--- config.mk ---
export PLATFORM = asap7
export DESIGN_NAME = motor_position_servo
export DESIGN_NICKNAME = d
export VERILOG_FILES = /design/src/rtl/motor_position_servo.sv
export SDC_FILE = /design/constraint.sdc
export NUM_CORES = 1
export LEC_CHECK = 0
export ABC_AREA = 1
export BUFFER_PORTS_ARGS = -buffer_cell BUFx3_ASAP7_75t_R
export CORE_ASPECT_RATIO = 1.2
export CORE_MARGIN = 1.5
export CORE_UTILIZATION = 55
export CORNER = BC
export DETAILED_ROUTE_END_ITERATION = 6
export GPL_ROUTABILITY_DRIVEN = 0
export GPL_TIMING_DRIVEN = 0
export PLACE_DENSITY = 0.8
export REMOVE_ABC_BUFFERS = 1
export SLEW_MARGIN = 0
export SYNTH_ARGS = -nofsm -noshare
export SYNTH_HDL_FRONTEND = slang
export SYNTH_SLANG_ARGS = --single-unit
--- constraint.sdc ---
# times in ps, capacitances in fF
create_clock -name motor_clk -period 790 [get_ports motor_clk]
set_clock_uncertainty 5 [all_clocks]
set_input_delay 39.5 -clock motor_clk [delete_from_list [all_inputs] [get_ports motor_clk]]
set_output_delay 39.5 -clock motor_clk [all_outputs]
set_load 1 [all_outputs]
--- src/rtl/motor_position_servo.sv ---
// Closed-loop lift position servo: quadrature decode, three-speed band profile,
// start/settle/stall FSM and a dead-timed dual-PWM H-bridge driver.
module motor_position_servo #(
  parameter int POS_W      = 32,
  parameter int CNT_W      = 8,
  parameter int FLOOR_LEN  = 7000,
  parameter int PWM_PERIOD = 1000,
  parameter int FAST_BAND  = 500,
  parameter int MID_BAND   = 100,
  parameter int STOP_BAND  = 10,
  parameter int FAST_DUTY  = 1000,
  parameter int MID_DUTY   = 600,
  parameter int SLOW_DUTY  = 380,
  parameter int SETTLE_CYC = 1000,
  parameter int STALL_CYC  = 1000000
) (
  input  logic             motor_clk,
  input  logic             motor_reset,
  input  logic             move_start,
  input  logic [CNT_W-1:0] move_floor_cnt,
  input  logic             move_abort,
  input  logic [1:0]       move_encoder,
  output logic             motor_A,
  output logic             motor_B,
  output logic             move_busy,
  output logic             move_done,
  output logic             move_fault,
  output logic [POS_W-1:0] position,
  output logic [POS_W-1:0] target
);

  localparam int PwmW    = (PWM_PERIOD > 1) ? $clog2(PWM_PERIOD) : 1;
  localparam int DutyW   = $clog2(PWM_PERIOD + 1);
  localparam int SettleW = (SETTLE_CYC > 1) ? $clog2(SETTLE_CYC) : 1;
  localparam int StallW  = (STALL_CYC > 1) ? $clog2(STALL_CYC) : 1;
  localparam int ErrW    = POS_W + 1;
  localparam int FastD   = (FAST_DUTY > PWM_PERIOD) ? PWM_PERIOD : FAST_DUTY;
  localparam int MidD    = (MID_DUTY > PWM_PERIOD) ? PWM_PERIOD : MID_DUTY;
  localparam int SlowD   = (SLOW_DUTY > PWM_PERIOD) ? PWM_PERIOD : SLOW_DUTY;

  typedef enum logic [1:0] {StIdle, StMove, StSettle, StFault} state_e;

  state_e              state_q, state_d;
  logic [1:0]          enc_meta_q, enc_sync_q, enc_prev_q;
  logic [POS_W-1:0]    position_q, target_q, target_d;
  logic [SettleW-1:0]  settle_q, settle_d;
  logic [StallW-1:0]   stall_q, stall_d;
  logic [PwmW-1:0]     pwm_cnt_q, pwm_cnt_d;
  logic [DutyW-1:0]    duty_q, duty_d, band_duty;
  logic                dir_q, dir_d;
  logic [1:0]          enc_diff;
  logic                cnt_up, cnt_dn, pos_change;
  logic [POS_W-1:0]    floor_ext, step;
  logic signed [ErrW-1:0] err;
  logic [ErrW-1:0]     err_abs;
  logic                in_band, dir_rev, drive_en, pwm_wrap, pwm_on, done;

  function automatic logic [1:0] gray2bin(input logic [1:0] g);
    return {g[1], g[1] ^ g[0]};
  endfunction

  // Gray index difference: +1 forward, -1 reverse, 2 is an illegal double jump
  assign enc_diff   = gray2bin(enc_sync_q) - gray2bin(enc_prev_q);
  assign cnt_up     = (enc_diff == 2'd1);
  assign cnt_dn     = (enc_diff == 2'd3);
  assign pos_change = cnt_up | cnt_dn;

  assign floor_ext = {{(POS_W - CNT_W){move_floor_cnt[CNT_W-1]}}, move_floor_cnt};
  assign step      = floor_ext * POS_W'(FLOOR_LEN);

  assign err     = $signed({target_q[POS_W-1], target_q}) - $signed({position_q[POS_W-1], position_q});
  assign err_abs = err[ErrW-1] ? $unsigned(-err) : $unsigned(err);
  assign in_band = (err_abs <= ErrW'(STOP_BAND));
  assign dir_rev = err[ErrW-1];

  always_comb begin
    band_duty = '0;
    if (err_abs > ErrW'(FAST_BAND))      band_duty = DutyW'(FastD);
    else if (err_abs > ErrW'(MID_BAND))  band_duty = DutyW'(MidD);
    else if (err_abs > ErrW'(STOP_BAND)) band_duty = DutyW'(SlowD);
  end

  always_comb begin
    state_d  = state_q;
    target_d = target_q;
    settle_d = settle_q;
    stall_d  = '0;
    done     = 1'b0;
    unique case (state_q)
      StIdle: begin
        if (move_start && !move_abort) begin
          target_d = target_q + step;
          state_d  = StMove;
        end
      end
      StMove: begin
        stall_d = pos_change ? '0 : stall_q + StallW'(1);
        if (move_abort) begin
          target_d = position_q;
          state_d  = StIdle;
        end else if (in_band) begin
          settle_d = '0;
          state_d  = StSettle;
        end else if (!pos_change && stall_q == StallW'(STALL_CYC - 1)) begin
          state_d = StFault;
        end
      end
      StSettle: begin
        if (move_abort) begin
          target_d = position_q;
          state_d  = StIdle;
        end else if (!in_band) begin
          state_d = StMove;
        end else if (settle_q == SettleW'(SETTLE_CYC - 1)) begin
          done    = 1'b1;
          state_d = StIdle;
        end else begin
          settle_d = settle_q + SettleW'(1);
        end
      end
      StFault: begin
        if (move_abort) begin
          target_d = position_q;
          state_d  = StIdle;
        end
      end
      default: state_d = StIdle;
    endcase
  end

  assign drive_en = (state_q == StMove) && !move_abort && !in_band;
  assign pwm_wrap = (pwm_cnt_q == PwmW'(PWM_PERIOD - 1));

  // Duty/direction only change at wrap; a reversal first latches one empty period
  always_comb begin
    pwm_cnt_d = pwm_wrap ? '0 : pwm_cnt_q + PwmW'(1);
    duty_d    = duty_q;
    dir_d     = dir_q;
    if (!drive_en) begin
      duty_d = '0;
    end else if (pwm_wrap) begin
      if (dir_rev != dir_q) begin
        duty_d = '0;
        dir_d  = dir_rev;
      end else begin
        duty_d = band_duty;
      end
    end
  end

  always_ff @(posedge motor_clk or posedge motor_reset) begin
    if (motor_reset) begin
      state_q    <= StIdle;
      enc_meta_q <= '0;
      enc_sync_q <= '0;
      enc_prev_q <= '0;
      position_q <= '0;
      target_q   <= '0;
      settle_q   <= '0;
      stall_q    <= '0;
      pwm_cnt_q  <= '0;
      duty_q     <= '0;
      dir_q      <= 1'b0;
    end else begin
      state_q    <= state_d;
      enc_meta_q <= move_encoder;
      enc_sync_q <= enc_meta_q;
      enc_prev_q <= enc_sync_q;
      if (cnt_up)      position_q <= position_q + POS_W'(1);
      else if (cnt_dn) position_q <= position_q - POS_W'(1);
      target_q   <= target_d;
      settle_q   <= settle_d;
      stall_q    <= stall_d;
      pwm_cnt_q  <= pwm_cnt_d;
      duty_q     <= duty_d;
      dir_q      <= dir_d;
    end
  end

  assign pwm_on     = (DutyW'(pwm_cnt_q) < duty_q);
  assign motor_A    = drive_en && pwm_on && !dir_q;
  assign motor_B    = drive_en && pwm_on && dir_q;
  assign move_busy  = (state_q == StMove) || (state_q == StSettle);
  assign move_fault = (state_q == StFault);
  assign move_done  = done;
  assign position   = position_q;
  assign target     = target_q;

endmodule

==> key figures, run 1 <==
Critical path
  – CP Data Required Time: roughly 750 ps
  – Flop2flop setup slack: between 100 and 150 ps
  – CP Max Fanout: 23
  – CP startpoint kind: flop
  – Worst-case reg-to-reg path depth: 7
  – Crit path arrival time: between 600 and 700 ps
  – Crit path kind: reg2out
  – Capture point of the worst reg-to-reg path: target[3]$_DFFE_PP0P_
  – Crit. End Element: output port
  – Worst reg2reg path startpoint: state_q[0]$_DFFE_PP0P_

Timing
  – Headroom to the max-slew limit: between 10% and 20%
  – Fin crit share: 83.8%
  – Fin Hold WS: a little under 8 ps
  – Setup tns final: 0 ps
  – Post-layout min period: about 660 ps
  – Final hold viol count: 0
  – Final setup fails: 0
  – Max-slew violation count: 0
  – FMAX: 1.51 GHz
  – RSZ-0062 raised after global routing: no
  – Worst slew pin tran: between 200 and 300 ps

Final layout
  – P&R area growth vs syn: 9.62%
  – Antenna Cells: 0
  – Finished Cell Area: roughly 250 um^2
  – Share of post-route cells with drive strength above 1: ~28%
  – Filler cells: approximately 2,200
  – NumNets Final: roughly 2,200
  – Area of the multi-input gates: roughly 160 um^2
  – FF+latch area: between 40 and 50 um^2

Floorplanning
  – Die Y: ~25 um
  – # rows: 82
  – Core Region: ~410 um^2
  – Die ar.: approximately 550 um^2
  – Chip Width: 21.7 um
  – Initial Utilization: 55.7%
  – Io pins: 83

Routing
  – DRC: 0
  – Drt initial violations: about 270
  – DR pass1 iterations: 4
  – DR vias/cell: approximately 6.9
  – Routed WL: about 4.5 mm
  – Routed wl M4: roughly 320 um
  – M2 wire length: around 1.5 mm
  – Average routed wire per standard cell: 1.92 um
  – Vias: 16,200
  – Final ANT Viol Nets: 0
  – M3 wire length: 2.59 mm

Synthesis
  – Post-synth cell types: 45
  – Synth area leaders: DFFASRHQNx1, XOR2x2, NOR2x1
  – #FFs+latches synth: 119
  – Syn_area_per_cell: about 0.12 um^2
  – Post-synth ARST share: 100%
  – Cell taking the most area after synthesis: DFFASRHQNx1
  – Cell area after synthesis: ~230 um^2
  – Synth top cells by count: INVx1, NOR2x1, NAND2x1
  – Sequential-to-total area share from yosys stat: about 20%
  – Top cell type's share of synthesized area: around 20%
  – Most used standard cell by instance count after synthesis: INVx1
  – Ys Warns: 1
  – Cell count after synthesis: between 1,500 and 2,000
  – Main synth FF type: DFFASRHQNx1

Clock tree
  – CTS clk-pin slew, worst paths: 10 ps
  – Clock root cell: BUFx8
  – TritonCTS clock tree: built
  – Clk sinks: 119
  – Worst-Skew Late Latency: roughly 65 ps
  – Clk buf depth: 2
  – Num CTS Buffers: 17
  – Max H-tree Level: 4

Placed design
  – Placement Cell Area: ~240 um^2
  – DP HPWL: 3.65 mm
  – Number of port buffers: roughly 80

Global routing
  – GR Overflow Total: 0
  – Largest net degree at the start of global routing: 53
  – Number of global-route vias before repair: approximately 15,000
  – GRT Util Overall: approximately a tenth
  – First-pass GRT wire length: 7.30 mm

Run
  – Maxcap violations: 0

Worst hold path
  – Hold EP: enc_meta_q[1]$_DFF_PP0_
  – Hold path cells: 4
  – Worst Hold Launch: move_encoder[1]
  – Hold Path Class: in2reg

Status
  – Status: finished, final reports clean
-- area by class of cell --
type / instances / area share [%]
Tap cell: 164 / 1.90
Clock buffer: 20 / 2.32
Timing Repair Buffer: 96 / 3.70
Sequential cell: 119 / 17.9
Tie cell: 119 / 2.07
Multi-Input combinational cell: 1456 / 65.4
Clock inverter: 11 / 0.584
Inverter: 341 / 6.14
-- metrics by stage --
stage / util, % / instances / setup slack [ps]
after CTS: 61.1 / 2326 / 117
after global placement: 58.8 / 2281 / 28.7
final: 61.1 / 2326 / 128
after detailed placement: 59.2 / 2286 / 18.4
after floorplan: - / 2035 / 116
after global routing: 61.1 / 2326 / 96.4
-- worst max-delay path: stages (launching register included) --
cell and delay [ps]:
DFFASRHQNx1 65, XOR2x2 36, NOR2x2 16, AND4x1 27, OAI21x1 17, AOI21x1 20, OAI21x1 11, NAND2x1 16
NAND3x1 11, AO21x1 17, INVx1 10, OAI22x1 13, FAx1 31, INVx2 44, NAND2x1 25, XNOR2x2 26
NOR2x1 9, INVx1 11, NOR2x1 13, NAND2x1 13, NOR3x1 18, NAND3x2 21, INVx1 17, NAND2x2 15
NOR2x1 13, AND3x1 14, BUFx3 13
-- registers in the layout, summed over array words and instances (netlist names), 6 cells and up --
| signal | count |
|---|---|
| position | 32 |
| settle_q | 10 |
| stall_q | 20 |
| pwm_cnt_q | 10 |
| duty_q | 6 |
| target | 32 |
-- how the worst max path moves through the flow --
stage                     startpoint                      end  slack (ps)  depth (start not counted)
6_report       target[9]$_DFFE_PP0P_                move_done         128                         26
5_1_grt        target[9]$_DFFE_PP0P_                move_done          96                         26
4_1_cts        target[9]$_DFFE_PP0P_                move_done         117                         26
3_5_place_dp   target[9]$_DFFE_PP0P_                move_done          18                         26
3_3_place_gp   target[9]$_DFFE_PP0P_                move_done          29                         26
2_1_floorplan  target[9]$_DFFE_PP0P_  settle_q[1]$_DFFE_PP0P_         116                         27
-- cells by family (layout without fill, tap and decap cells) --
family,Yosys count,in the layout,share of synthesized area [%]
AND/OR/NAND/NOR,700,700,29.5
AO/OA/AOI/OAI,492,492,23.1
buffers and inverters,397,468,8.70
XOR/XNOR,217,217,15.2
flip-flops,119,119,19.6
adder cells (fa/ha/maj),47,47,3.82
other,1,119,0.0190
-- repair_timing --
action                                 CTS  global route
endpoints found under the hold margin   19             0
gates resized for setup                  1             0
setup endpoints to repair                3             0
setup buffers                            1             0
hold buffers                             8             0
-- layout by cell type (no fill, tap or decap), drive strengths merged, types with 5 or more instances in the layout --
cell type  Yosys  routed
INV          341     350
NOR2         236     236
NAND2        210     210
AO21         162     162
XOR2         146     146
OAI21        133     133
AND2         121     121
DFFASRHQN    119     119
TIEHI          1     119
BUF           56     116
AOI21         95      95
XNOR2         71      71
OA21          57      57
AND3          54      54
FA            36      36
NAND3         35      35
OAI22         14      14
NOR3          12      12
MAJ           11      11
AO22          11      11
AND4          10      10
OR2           10      10
OR4            6       6
AOI211         5       5
-- per-layer routing --
metal,global-route usage (%),share of wire [%],vias up
M7,0,0,-
M6,0,0,0
M5,1.91,2.0,0
M4,1.97,7.2,97
M3,24.3,58,690
M2,19.2,33,8989
M1,-,-,6379
Power of run 1 is not shown: default switching activity piles up to over one toggle a cycle in this logic, so the estimate is an artifact.
==> inputs of run 2 (changes only) <==
--- a/config.mk
+++ b/config.mk
@@ -14,7 +14,7 @@
 export DETAILED_ROUTE_END_ITERATION = 6
 export GPL_ROUTABILITY_DRIVEN = 0
 export GPL_TIMING_DRIVEN = 0
-export PLACE_DENSITY = 0.8
+export PLACE_DENSITY = 0.82
 export REMOVE_ABC_BUFFERS = 1
 export SLEW_MARGIN = 0
 export SYNTH_ARGS = -nofsm -noshare
==> constraint.sdc (replaced) <==
# times in ps, capacitances in fF
create_clock -name motor_clk -period 590 [get_ports motor_clk]
set_clock_uncertainty 5 [all_clocks]
set_input_delay 29.5 -clock motor_clk [delete_from_list [all_inputs] [get_ports motor_clk]]
set_output_delay 29.5 -clock motor_clk [all_outputs]
set_load 1 [all_outputs]
==> run 2 against run 1 <==
  * Final cell count grew 4.0%
  * Via count is 3.9% higher
  * Wire length increased by 5.1%
  * Sequential share of layout area down 0.65 points
  * Core utilization increased by 2.3 points
  * Design area is 3.7% higher
  * Count of clock-buffer cells in the layout unchanged
==> key figures, run 2 (synthesis gave the netlist of run 1 again) <==
Status
  – Status: finished, final reports clean

Global routing
  – Largest net degree at the start of global routing: 52
  – First-pass GRT wire length: roughly 7.4 mm
  – Number of global-route vias before repair: about 16,000
  – GR Overflow Total: 0
  – GRT Util Overall: between 10% and 20%

Clock tree
  – Worst-Skew Late Latency: between 60 and 70 ps
  – Clk sinks: around 120
  – Num CTS Buffers: 17
  – CTS clk-pin slew, worst paths: about 14 ps
  – Max H-tree Level: 4
  – Clk buf depth: 2
  – Clock root cell: BUFx8
  – TritonCTS clock tree: built

Floorplanning
  – Die Y: between 20 and 30 um
  – Io pins: a little over 80
  – Die ar.: 550 um^2
  – Chip Width: roughly 22 um
  – # rows: 82
  – Core Region: about 410 um^2
  – Initial Utilization: between 50% and 60%

Timing
  – PnR worst setup slack: between 10 and 15 ps
  – Final setup fails: 0
  – Headroom to the max-slew limit: 25.8%
  – FMAX: roughly 1.7 GHz
  – Fin Hold WS: between 5 and 6 ps
  – Worst slew pin tran: approximately 240 ps
  – Max-slew violation count: 0
  – Post-layout min period: about 580 ps
  – Fin crit share: 98.3%
  – Final hold viol count: 0

Worst hold path
  – Hold Path Class: in2reg
  – Hold path cells: 5
  – Worst Hold Launch: move_abort
  – Hold EP: settle_q[2]$_DFFE_PP0P_

Final layout
  – Commonest cells after routing, fill and taps aside: INVx1, NOR2x1, NAND2x1
  – P&R area growth vs syn: 13.7%
  – Final core occ: between 60% and 70%
  – Filler cells: between 2,000 and 2,500
  – Commonest non-fill, non-tap cell in the layout: INVx1
  – Finished Cell Area: ~260 um^2
  – Share of post-route cells with drive strength above 1: about a third
  – Antenna Cells: 0
  – NumNets Final: about 2,300

Routing
  – M3 wire length: approximately 2.7 mm
  – Final ANT Viol Nets: 0
  – Vias: around 17,000
  – DRC: 0
  – M2 wire length: between 1 and 1.5 mm
  – DR pass1 iterations: 4
  – Routed WL: roughly 4.7 mm
  – Average routed wire per standard cell: 1.94 um
  – Highest routing layer actually used: M5
  – DR vias/cell: 6.94
  – Drt initial violations: roughly 240
  – Routed wl M4: about 410 um

Placed design
  – Placement Cell Area: roughly 240 um^2
  – DP HPWL: between 3 and 4 mm
  – Setup WS pre-CTS: -172 ps
  – Number of port buffers: between 80 and 90

Critical path
  – Crit path arrival time: 545 ps
  – CP Max Fanout: 4
  – Capture point of the worst reg-to-reg path: position[30]$_DFFE_PP0P_
  – Worst-case reg-to-reg path depth: 21
  – Crit path max-delay family: compound AO/OA/AOI/OAI gates
  – Crit-path max cell delay: roughly 55 ps
  – Critical path's slowest cell: DFFASRHQNx1
  – CP Data Required Time: 556 ps
  – Flop2flop setup slack: between 15 and 20 ps
  – Worst reg2reg path startpoint: enc_sync_q[1]$_DFF_PP0_
  – CP startpoint kind: flop
  – Critical Path Source: position[10]$_DFFE_PP0P_
  – Crit. End Element: output port
  – Worst path bufs/invs: 6
  – Crit path kind: reg2out

Run
  – Maxcap violations: 0
[run 2: cell types whose count changed in the layout (fill, tap and decap cells not counted), moves of 3 or more]
cell,change
BUFx3,+85
BUFx6f,+3
INVx1,-7
INVx2,+7
[run 2: what timing repair did]
| item | in CTS | in global routing |
|---|---|---|
| gates resized for setup | 6 | 19 |
| hold buffers | 11 | 0 |
| setup endpoints to repair | 36 | 13 |
| gates cloned | 1 | 0 |
| setup buffers | 46 | 44 |
| pin swaps | 8 | 23 |
| hold endpoints to repair | 52 | 0 |
[run 2: layout make-up]
type | instances | area, um^2 | share of cell area [%]
Tap cell | 164 | 4.78 | 1.83
Timing Repair Buffer | 188 | 17.5 | 6.71
Sequential cell | 119 | 45.1 | 17.3
Clock buffer | 20 | 5.95 | 2.28
Multi-Input combinational cell | 1456 | 165 | 63.1
Timing Repair inverter | 1 | 0.0583 | 0.0223
Clock inverter | 12 | 2.10 | 0.803
Inverter | 341 | 15.6 | 5.98
Tie cell | 119 | 5.21 | 1.99
[run 2: metrics by stage]
stage	std cells	TNS (ps)
finish	2420	0
global placement	2281	-4208
floorplan	2035	-1611
detailed placement	2286	-4189
global route	2420	-9.30
CTS	2376	-4.78
[run 2: worst max path at each step]
stage / depth (start not counted) / endpoint / slack, ps
global placement: 27 / settle_q[6]$_DFFE_PP0P_ / -160
detailed placement: 27 / settle_q[6]$_DFFE_PP0P_ / -172
global route: 29 / motor_A / -4
floorplan: 27 / settle_q[1]$_DFFE_PP0P_ / -84
CTS: 30 / motor_A / -2
finish: 27 / motor_A / 10
[run 2: layer usage]
metal  GRT usage [%]  vias to the layer above
M1                 -                     6567
M2              19.2                     9236
M3              24.7                      874
M4              2.20                      112
M5              2.18                        0
M6                 0                        0
M7                 0                        -
[run 2: worst register-to-register path, delay by kind of cell, from the launching register on]
| family | cells | stage delay (ps) |
|---|---|---|
| AOI/OAI and AO/OA | 11 | 197 |
| and+or+nand+nor | 5 | 123 |
| adders and majority gates | 1 | 18 |
| DFF | 1 | 48 |
| xor gates and xnor gates | 2 | 63 |
| buffers and inverters | 2 | 98 |
Power of run 2 is left out for the same reason.
